File: config.mk
export PLATFORM = ihp-sg13g2
export DESIGN_NAME = seg_scan_decoder
export DESIGN_NICKNAME = d
export VERILOG_FILES = /design/src/rtl/seg_scan_decoder.sv
export SDC_FILE = /design/constraint.sdc
export NUM_CORES = 1
export LEC_CHECK = 0
export ABC_AREA = 1
export CORE_MARGIN = 20
export CORE_UTILIZATION = 40
export DETAILED_ROUTE_END_ITERATION = 6
export DONT_BUFFER_PORTS = 1
export PLACE_DENSITY = 0.55
export SLEW_MARGIN = 25
export SYNTH_ARGS = -nofsm -noshare
export SYNTH_HDL_FRONTEND = slang
export SYNTH_SLANG_ARGS = --single-unit
export TNS_END_PERCENT = 10
File: constraint.sdc
create_clock -name i_clk -period 1.8 [get_ports i_clk]
set_input_delay 0.18 -clock i_clk [delete_from_list [all_inputs] [get_ports i_clk]]
set_output_delay 0.18 -clock i_clk [all_outputs]
set_load 0.01 [all_outputs]
File: src/rtl/seg_scan_decoder.sv
// Snoops a multiplexed 4-digit common-anode 7-segment bus and recovers per-digit hex, dp, error and blank flags.
// Latency STABLE_CYCLES+3 clocks from a pin change to the output update; receive-only, so it never stalls the bus.
module seg_scan_decoder #(
  parameter int STABLE_CYCLES  = 16,
  parameter int TIMEOUT_CYCLES = 65536
) (
  input  logic        i_clk,
  input  logic        i_rst_n,
  input  logic [3:0]  i_seg_an,
  input  logic [7:0]  i_seg_cat,
  output logic [15:0] o_hex_out,
  output logic [3:0]  o_dp_out,
  output logic [3:0]  o_digit_err,
  output logic [3:0]  o_blank,
  output logic        o_frame_valid,
  output logic        o_stale
);

  localparam int CW = $clog2(STABLE_CYCLES + 1);
  localparam int TW = (TIMEOUT_CYCLES > 2) ? $clog2(TIMEOUT_CYCLES) : 1;
  localparam logic [CW-1:0] CNT_MAX = CW'(STABLE_CYCLES);
  localparam logic [CW-1:0] CNT_CAP = CW'(STABLE_CYCLES - 1);
  localparam logic [TW-1:0] TO_LAST = TW'(TIMEOUT_CYCLES - 1);

  logic [11:0]   r_s1;
  logic [11:0]   r_s2;
  logic [11:0]   r_prev;
  logic [CW-1:0] r_cnt;
  logic [3:0]    r_seen;
  logic [TW-1:0] r_to_cnt;

  logic [3:0] w_an;
  logic [7:0] w_cat;
  logic       w_stable;
  logic [3:0] w_oh;
  logic [3:0] w_nib;
  logic       w_hit;
  logic       w_blank;
  logic       w_capture;
  logic [3:0] w_seen_upd;
  logic       w_frame;

  assign w_an     = r_s2[11:8];
  assign w_cat    = r_s2[7:0];
  assign w_stable = (r_s2 == r_prev);
  assign w_blank  = (w_cat[6:0] == 7'h7F);

  // Only a single low anode identifies a digit; anything else is not a valid scan slot.
  always_comb begin
    w_oh = 4'b0000;
    case (w_an)
      4'b1110: w_oh = 4'b0001;
      4'b1101: w_oh = 4'b0010;
      4'b1011: w_oh = 4'b0100;
      4'b0111: w_oh = 4'b1000;
      default: w_oh = 4'b0000;
    endcase
  end

  always_comb begin
    w_nib = 4'h0;
    w_hit = 1'b1;
    case (w_cat[6:0])
      7'h40: w_nib = 4'h0;
      7'h79: w_nib = 4'h1;
      7'h24: w_nib = 4'h2;
      7'h30: w_nib = 4'h3;
      7'h19: w_nib = 4'h4;
      7'h12: w_nib = 4'h5;
      7'h02: w_nib = 4'h6;
      7'h78: w_nib = 4'h7;
      7'h00: w_nib = 4'h8;
      7'h10: w_nib = 4'h9;
      7'h08: w_nib = 4'hA;
      7'h03: w_nib = 4'hB;
      7'h46: w_nib = 4'hC;
      7'h21: w_nib = 4'hD;
      7'h06: w_nib = 4'hE;
      7'h0E: w_nib = 4'hF;
      default: w_hit = 1'b0;
    endcase
  end

  // Firing at CNT_CAP rather than at saturation gives exactly one capture per stable period.
  assign w_capture  = w_stable && (r_cnt == CNT_CAP) && (w_oh != 4'b0000);
  assign w_seen_upd = r_seen | w_oh;
  assign w_frame    = w_capture && (w_seen_upd == 4'hF);

  always_ff @(posedge i_clk) begin
    if (!i_rst_n) begin
      r_s1          <= 12'hFFF;
      r_s2          <= 12'hFFF;
      r_prev        <= 12'hFFF;
      r_cnt         <= '0;
      r_seen        <= 4'h0;
      r_to_cnt      <= '0;
      o_hex_out     <= 16'h0000;
      o_dp_out      <= 4'h0;
      o_digit_err   <= 4'h0;
      o_blank       <= 4'h0;
      o_frame_valid <= 1'b0;
      o_stale       <= 1'b0;
    end else begin
      r_s1   <= {i_seg_an, i_seg_cat};
      r_s2   <= r_s1;
      r_prev <= r_s2;

      if (!w_stable) begin
        r_cnt <= '0;
      end else if (r_cnt != CNT_MAX) begin
        r_cnt <= r_cnt + CW'(1);
      end

      o_frame_valid <= w_frame;

      if (w_capture) begin
        for (int i = 0; i < 4; i++) begin
          if (w_oh[i]) begin
            if (w_hit) begin
              o_hex_out[4*i +: 4] <= w_nib;
              o_digit_err[i]      <= 1'b0;
              o_blank[i]          <= 1'b0;
            end else if (w_blank) begin
              o_digit_err[i]      <= 1'b0;
              o_blank[i]          <= 1'b1;
            end else begin
              o_digit_err[i]      <= 1'b1;
              o_blank[i]          <= 1'b0;
            end
            o_dp_out[i] <= ~w_cat[7];
          end
        end
        r_seen <= w_frame ? 4'h0 : w_seen_upd;
      end

      // Counter parks at its last value so stale holds until the next frame.
      if (w_frame) begin
        r_to_cnt <= '0;
        o_stale  <= 1'b0;
      end else if (r_to_cnt != TO_LAST) begin
        r_to_cnt <= r_to_cnt + TW'(1);
      end else begin
        o_stale  <= 1'b1;
      end
    end
  end

endmodule

* Yosys cells after proc, flatten, opt, wreduce, memory -nomap -nowiden
Cells that the tools add are included.
** Storage, ports and cells
- Output and inout bits :: 30
- Flip-flop bits (word level) :: 91
- Logic and storage cells :: 78
- Input bits :: 14
** Cells by class
- Reductions and logical operators :: 16
- Multiplexer cells :: 8
- Bitwise operators :: 3
- Equality and inequality tests :: 25
- Add/sub/neg operators :: 2
** Operator list (number)
- $pmux 4 s15 :: 1
- $eq 7x7->1 const B :: 5
- $eq 7x5->1 const B :: 3
- $eq 7x6->1 const B :: 3
- $add 16x1->16 const B :: 1
- $eq 4x4->1 const B :: 4
- $ne 16x16->1 const B :: 1
- $pmux 4 s4 :: 1
- $reduce_or 16->1 :: 1
- $eq 7x2->1 const B :: 2
- $eq 7x4->1 const B :: 2
- $eq 12x12->1 :: 1
- $reduce_and 3->1 :: 4
- $reduce_and 2->1 :: 5
- $eq 7x3->1 const B :: 1
- $logic_not 7->1 :: 1
- $add 5x1->5 const B :: 1
- $eq 5x4->1 const B :: 1
- $mux 1 :: 5
- $ne 5x5->1 const B :: 1
- $eq 4x3->1 const B :: 1
- $mux 4 :: 1
- $or 4x4->4 :: 1
- $reduce_bool 4->1 :: 1
- 3 further kinds :: 6

* Logic depth before layout (Yosys ltp)
Gate-level depths: netlist (run 1).
- Word-level depth :: 6
- Gate-level depth with buffers :: 13

* Worst setup path before layout (run 1)
No wires, ideal clock.
- Kind :: flip-flop to flip-flop
- Start point :: register r_to_cnt[0]
- End point :: register r_to_cnt[4]
- Library setup time :: 124 ps
- Arrival time :: 1170 ps
- Slack :: 505 ps
- Buffers on the path :: 1
- Data required time :: 1676 ps
- Stages on the path, launching flop included :: 10
- Path through :: dfrbpq_1 -> nand2_2 -> nor3_2 -> nand3_1 -> nor3_2 -> nand3_1 -> nor3_2 -> nand3_1 -> buf_4 -> a21oi_1
** Between the ends
- Word-level cells in the longest chain between the ends :: 1
- Elaborated cells between the ends (all ways) :: 2
** Ends and longest elaborated chain
- from (decl) :: RTL line 30 : logic [TW-1:0] r_to_cnt;
- from (signal assigned) :: RTL line 141 : r_to_cnt <= r_to_cnt + TW'(1);
- $add 16x1->16 / $ne 16x16->1 (equally long branches) :: RTL line 141, 140
Parallel ways exist; a longest one is shown, timed or not.
A chain may end at the register's enable or synchronous reset.

* Worst setup path in the final report (run 1)
- Start point :: register r_s2[7]
- End point :: register o_digit_err[0]
** Between the ends
- Word-level cells in the longest chain between the ends :: 4
** Ends and longest elaborated chain
- from (decl) :: RTL line 26 : logic [11:0] r_s2;
- from (signal assigned) :: RTL line 105 : r_s2 <= r_s1;
- $eq 12x12->1 :: RTL line 45 : assign w_stable = (r_s2 == r_prev);
- $logic_and 1x1->1 (2 in series) :: RTL line 85 : assign w_capture = w_stable && (r_cnt == CNT_CAP) && (w_oh != 4'b0000);
- $reduce_and 2->1 (no line)
- to (signal assigned) :: RTL line 99 : o_digit_err <= 4'h0;
- to (signal, indexed assignment) :: RTL line 121 : o_digit_err[i] <= 1'b0;
- to (signal, indexed assignment) :: RTL line 124 : o_digit_err[i] <= 1'b0;
- to (decl) :: RTL line 13 : output logic [3:0] o_digit_err,
Every way passes these cells.

==> qor.csv, run 1 <==
stage;metric;value;unit
status;status;finished with violations;
status;failing checks;negative hold slack, max-fanout violations;
global_routing;largest net degree at the start of global routing;30;
die;core area;17970;µm²
route;WL final;12.30;mm
synthesis;FF+latch count, synth;91;
timing;maximum clock frequency;628.8;MHz
synthesis;Synth area leaders;dfrbpq_1 (60%), nand2_1 (6.0%), nor2_1 (5.0%);
critical_path;largest delay contributor family on the critical path;simple AND/OR/NAND/NOR gates;
timing;RSZ-0062 raised after global routing;no;
route;Detailed Route Iter0 Violations;127;
timing;WHS;-5.644;ps
timing;max-fanout violation count;1;
cells_and_area;most frequent cells in the layout;dfrbpq_1 (91), tiehi (91), nand2_1 (62);
synthesis;main flop type after synthesis;dfrbpq_1;
cells_and_area;number of diodes;0;
clocking;Clock Latency Late Sink;340;ps
clocking;Max clock buf depth;2;
critical_path;CP startpoint kind;register;
cells_and_area;ratio of cells with drive above 1 in the final layout;4.288;%
placed_design;dpl hpwl;8.715;mm
critical_path;Worst Setup End Kind;register;
critical_path;worst path bufs/invs;1;
route;post-route ant nets;0;
synthesis;Syn Inst Count;441;
placed_design;RePlAce Congestion;0.4977;
die;Die Ht;176.4;µm
placed_design;Port Buffers;0;
route;vias per cell;5.173;
clocking;Num CTS Buffers;17;
route;DR vias;3016;
critical_path;critical path type;reg2reg;
critical_path;Worst Path Arrival;1800;ps
critical_path;crit-path max cell delay;260;ps
die;n_taps;0;
global_routing;initial antenna violation count;0;
power_and_ir_drop;power density over cell area;448.4;nW/µm²
critical_path;Slowest-stage cell, CP;dfrbpq_1;
cells_and_area;Nets;594;
global_routing;GRT overflow;0;
timing;final setup fails;0;
die;FP Rows;35;
die;die width;176.4;µm
synthesis;Avg Cell Area, Syn;16.89;µm²
synthesis;Netlist Area Pre-Place;7446;µm²
timing;Slew HR;87.36;%
global_routing;global-route wire length before repair;19.51;mm
die;Ports;44;
synthesis;Distinct cells, synth;26;
clocking;Clock transition at path regs;30;ps
critical_path;CP required;2010;ps
cells_and_area;Area Growth Syn to Fin;20.44;%
synthesis;sequential share of the synthesized area;59.87;%
timing;Final Max Tran Viols;0;
timing;Layout Skew;10.91;ps
clocking;post-CTS setup buffers;0;
timing;Worst Tran Pin Value;317.0;ps
clocking;CTS tree;built;
timing;post-layout min period;1590;ps
route;TritonRoute pass-1 iters;4;
min_path;Hold WC Path Type;in2reg;
route;number of remaining DRC errors;0;
power_and_ir_drop;Static Leak;601.6;nW
synthesis;biggest area consumer among synthesized cells;dfrbpq_1;
flow_run;Max Cap Viol;0;
cells_and_area;utilization after layout;49.90;%
timing;setup TNS;0;ps
die;die area;31130;µm²
cells_and_area;fill count;1051;
global_routing;via count of the first global-routing pass;3003;
global_routing;GR Util All Layers;5.599;%
timing;Tcrit/Tclk final;88.36;%
clocking;clk sinks;91;
clocking;Root Buffer;buf_4;
critical_path;worst-path fanout max;7;
route;DR WL/cell;21.10;µm
synthesis;Synth top area share;59.87;%
clocking;H-tree levels;4;
power_and_ir_drop;maximum vdd ir drop;5.967;mV
timing;Final Hold Fails;2;
die;initial core utilization;41.43;%
critical_path;CP cell instances;xnor2_1, nand3_1, nor2_1, and2_1, nand2_1, nor2b_1, buf_1, o21ai_1, a21oi_1;
synthesis;YS warnings;1;
clocking;post-CTS sizing;0;
## layout make-up
class	count	area (µm²)	area share, %
Multi-Input combinational cell	291	2618	29.19
Clock inverter	5	27.22	0.3035
Clock buffer	17	391.9	4.370
Timing Repair Buffer	46	580.6	6.474
Tie cell	91	660.4	7.364
Sequential cell	91	4458	49.71
Inverter	42	232.2	2.590
## state kept, by name, summed over array words and instances, names as in the netlist
register       count
o_hex_out         16
r_to_cnt          16
r_prev            12
r_s1              12
r_s2              12
r_cnt              5
o_blank            4
o_digit_err        4
o_dp_out           4
r_seen             4
o_frame_valid      1
o_stale            1
## power breakdown
group / internal (W) / switching, W / total (W)
Combinational: 0.0000667 / 0.0000789 / 0.000146
Sequential: 0.00269 / 0.0000148 / 0.00270
Clock: 0.000678 / 0.000492 / 0.00117
## logic make-up after synthesis
logic type                after synthesis  synth area share (%)
other                                   1               0.09747
DFF                                    91                 59.87
xor gates and xnor gates               23                 4.483
buffers and inverters                  58                 4.873
and+or+nand+nor                       212                 23.85
AOI/OAI and AO/OA                      56                 6.823
## repair_timing
action,CTS,global route
endpoints found under the hold margin,41,0
hold buffers,27,0
setup endpoints to repair,0,0
## metal layers
layer   GRT usage [%]  part of all wire [%]  up-vias  routed length [µm]
Metal5              0                     0        -                   0
Metal4              0                   1.9        0                 236
Metal3          8.475                    41       52                5088
Metal2          14.65                    57     1277                6980
Metal1              -                     -     1687                   -
## worst paths after layout
| path | from | end | slack (ps) | cells after the start |
|---|---|---|---|---|
| worst max-delay path | r_s2[7] | o_digit_err[0] | 210 | 9 |
| worst min-delay path | i_rst_n | r_cnt[4] | -6 | 2 |
| worst max register to register | r_s2[7] | o_digit_err[0] | 210 | 9 |
| worst min register to register | r_s1[1] | r_s2[1] | 270 | 1 |
## synth_stat cells (4+ instances only)
cell type / instances
o21ai_1: 17
buf_1: 11
buf_2: 4
nand2_1: 62
nand3_1: 31
dfrbpq_1: 91
a21oi_1: 39
nor2_1: 51
nand2b_1: 32
and2_1: 4
xnor2_1: 20
nor3_1: 13
nand4_1: 6
inv_1: 40
## stage by stage
step / hold WS, ps / std cells / setup slack, ps / instance area, µm² / total power (W)
after floorplan: 239.4 / 531 / 505.4 / 8099 / 0.002815
after global placement: 249.7 / 528 / 158.3 / 8065 / 0.002826
after detailed placement: 257.5 / 528 / 204.9 / 8065 / 0.002827
after CTS: 3.444 / 577 / 171.4 / 8925 / 0.004059
after global routing: 9.016 / 583 / 50.94 / 8969 / 0.004153
final: -5.644 / 583 / 209.6 / 8969 / 0.004021
No activity file was read; power rests on OpenSTA's default activity.
==> run 2: changes to the inputs <==
--- a/config.mk
+++ b/config.mk
@@ -6,11 +6,13 @@
 export NUM_CORES = 1
 export LEC_CHECK = 0
 export ABC_AREA = 1
+export ABC_CLOCK_PERIOD_IN_PS = 1800
 export CORE_MARGIN = 20
-export CORE_UTILIZATION = 40
+export CORE_UTILIZATION = 50
 export DETAILED_ROUTE_END_ITERATION = 6
 export DONT_BUFFER_PORTS = 1
-export PLACE_DENSITY = 0.55
+export PLACE_DENSITY = 0.66
+export RECOVER_POWER = 100
 export SLEW_MARGIN = 25
 export SYNTH_ARGS = -nofsm -noshare
 export SYNTH_HDL_FRONTEND = slang
==> run 2 against run 1 <==
The flow finishes with violations (max-fanout violations). Cell count grew 0.17%. Hold slack gained 270 ps. Die area decreased by 16%. Flip-flop and latch count is the same. Critical path depth stayed put. Combinational power about the same. Clock-buffer cell count stayed put. Via count increased by 1.9%. Total power barely moved. Sequential share of layout area is essentially flat. Worst setup slack improved by 20 ps.
==> qor.csv, run 2 (same netlist as run 1, synthesis figures left out) <==
stage;metric;value;unit;change
timing;final setup fails;0;;unchanged
critical_path;worst-path fanout max;6;;-1
power_and_ir_drop;total power;0.004020;W;about the same
timing;setup TNS;0;ps;unchanged
flow_run;Max Cap Viol;0;;unchanged
die;initial core utilization;52.33;%;+11 points
die;die width;162.0;µm;-8.2%
timing;Final Max Tran Viols;0;;unchanged
timing;maximum clock frequency;636.9;MHz;+1.3%
timing;post-layout min period;1570;ps;-20.45 ps
die;die area;26260;µm²;-16%
clocking;Num CTS Buffers;17;;unchanged
timing;Worst Tran Pin Value;315.8;ps;-1.157 ps
critical_path;Worst Setup End Kind;register;;
cells_and_area;most frequent cells in the layout;dfrbpq_1 (91), tiehi (91), nand2_1 (63);;
critical_path;critical path type;reg2reg;;
global_routing;global-route wire length before repair;18.68;mm;-4.2%
critical_path;worst reg2reg path endpoint;o_blank[0];;
route;Detailed Route Iter0 Violations;92;;-28%
status;failing checks;max-fanout violations;;
critical_path;worst r2r path cells;9;;unchanged
min_path;Hold WC Path Type;reg2reg;;
power_and_ir_drop;maximum vdd ir drop;22.62;mV;+280%
clocking;Max clock buf depth;2;;unchanged
cells_and_area;Nets;595;;+0.17%
critical_path;reg-to-reg startpoint;r_s2[8];;
status;status;finished with violations;;
route;post-route ant nets;0;;unchanged
clocking;clk sinks;91;;unchanged
clocking;H-tree levels;4;;unchanged
global_routing;via count of the first global-routing pass;3022;;+0.63%
route;DR vias;3072;;+1.9%
route;DR WL/cell;20.30;µm;-3.8%
clocking;post-CTS sizing;0;;unchanged
placed_design;RePlAce Congestion;0.5037;;+1.2%
global_routing;GR Util All Layers;6.328;%;+0.73 points
timing;Layout Skew;5.981;ps;-4.934 ps
critical_path;CP required;2010;ps;about the same
cells_and_area;Largest regs;o_hex_out (16), r_to_cnt (16);;
timing;Final Hold Fails;0;;-2
power_and_ir_drop;power density over cell area;448.1;nW/µm²;about the same
critical_path;r2r setup slk;230;ps;+20 ps
critical_path;CP startpoint;r_s2[8];;
timing;Tcrit/Tclk final;87.22;%;-1.1 points
cells_and_area;ratio of cells with drive above 1 in the final layout;3.938;%;-0.35 points
power_and_ir_drop;Static Leak;374.5;nW;-38%
route;number of remaining DRC errors;0;;unchanged
clocking;Clock Latency Late Sink;340;ps;about the same
placed_design;Port Buffers;0;;unchanged
timing;max-fanout violation count;1;;unchanged
route;TritonRoute pass-1 iters;4;;unchanged
die;Ports;44;;unchanged
critical_path;CP endpoint;o_blank[0];;
route;WL final;11.86;mm;-3.6%
clocking;CTS tree;built;;
cells_and_area;Area Growth Syn to Fin;20.47;%;about the same
route;highest routing layer actually used;Metal4;;
timing;RSZ-0062 raised after global routing;no;;
clocking;Root Buffer;buf_4;;
die;FP Rows;31;;-11%
global_routing;initial antenna violation count;0;;unchanged
critical_path;CP startpoint kind;register;;
die;n_taps;0;;unchanged
global_routing;largest net degree at the start of global routing;42;;+40%
placed_design;dpl hpwl;8.512;mm;-2.3%
critical_path;Worst Path Arrival;1780;ps;-20 ps
route;vias per cell;5.260;;+1.7%
timing;Slew HR;87.40;%;about the same
route;Metal2 wire length;6.729;mm;-3.6%
global_routing;GRT overflow;0;;unchanged
die;Die Ht;162.0;µm;-8.2%
route;WL Metal3;4.884;mm;-4.0%
cells_and_area;number of diodes;0;;unchanged
route;Metal4 WL post-DR;241;µm;+2.1%
clocking;Clock transition at path regs;40;ps;about the same
die;core area;14230;µm²;-21%
-- run 2: report_power, final --
group	switching [W]	total, W	internal (W)
logic	0.0000776	0.000144	0.0000663
registers	0.0000140	0.00270	0.00269
clock network	0.000493	0.00117	0.000679
total	0.000585	0.00402	0.00343
-- run 2: worst max-delay path, cell delays in order (launching register included) --
cell      delay, ps
dfrbpq_1        230
xnor2_1         120
nand3_1         110
nor2_1           80
and2_1          110
nand2_1         130
nor2b_1         270
buf_1           210
o21ai_1          80
a21oi_1          90
-- run 2: worst min-delay path by stage --
stage | startpoint | end | slack, ps | cells past startpoint
after floorplan | r_cnt[0] | r_cnt[0] | 240 | 1
after global placement | r_cnt[0] | r_cnt[0] | 250 | 1
after detailed placement | r_s1[0] | r_s2[0] | 260 | 1
after CTS | i_rst_n | o_hex_out[7] | 4 | 2
after global routing | r_cnt[0] | r_cnt[0] | 280 | 1
final | r_cnt[0] | r_cnt[0] | 260 | 1
-- run 2: cell type report --
cell class                 instances  area [µm²]
multi-input combinational        291        2615
inverter                          42       232.2
fill                             724        5260
clock buffer                      17       391.9
sequential                        91        4458
timing repair buffer              47       586.1
clock inverter                     5       27.22
tie                               91       660.4
-- run 2: routing by layer --
metal | track usage (%) | up-vias
Metal3 | 9.246 | 54
Metal1 | - | 1682
Metal2 | 16.83 | 1336
Metal4 | 0.1740 | 0
Metal5 | 0 | -
-- run 2: through the flow --
| stage | utilization (%) | area [µm²] | hold slack (ps) | std cells | setup WS (ps) |
|---|---|---|---|---|---|
| 4_1_cts | 62.64 | 8914 | 4.024 | 577 | 194.6 |
| 3_5_place_dp | 56.71 | 8070 | 257.5 | 529 | 231.7 |
| 5_1_grt | 63.04 | 8970 | 277.6 | 584 | 15.77 |
| 6_report | 63.04 | 8970 | 263.9 | 584 | 230.0 |
| 3_3_place_gp | 56.71 | 8070 | 250.9 | 529 | 275.4 |
| 2_1_floorplan | - | 8099 | 239.4 | 531 | 505.4 |
-- run 2: what timing repair did --
action | CTS | global route
endpoints found under the hold margin | 53 | 1
hold buffers | 26 | 1
setup buffers | 0 | 0
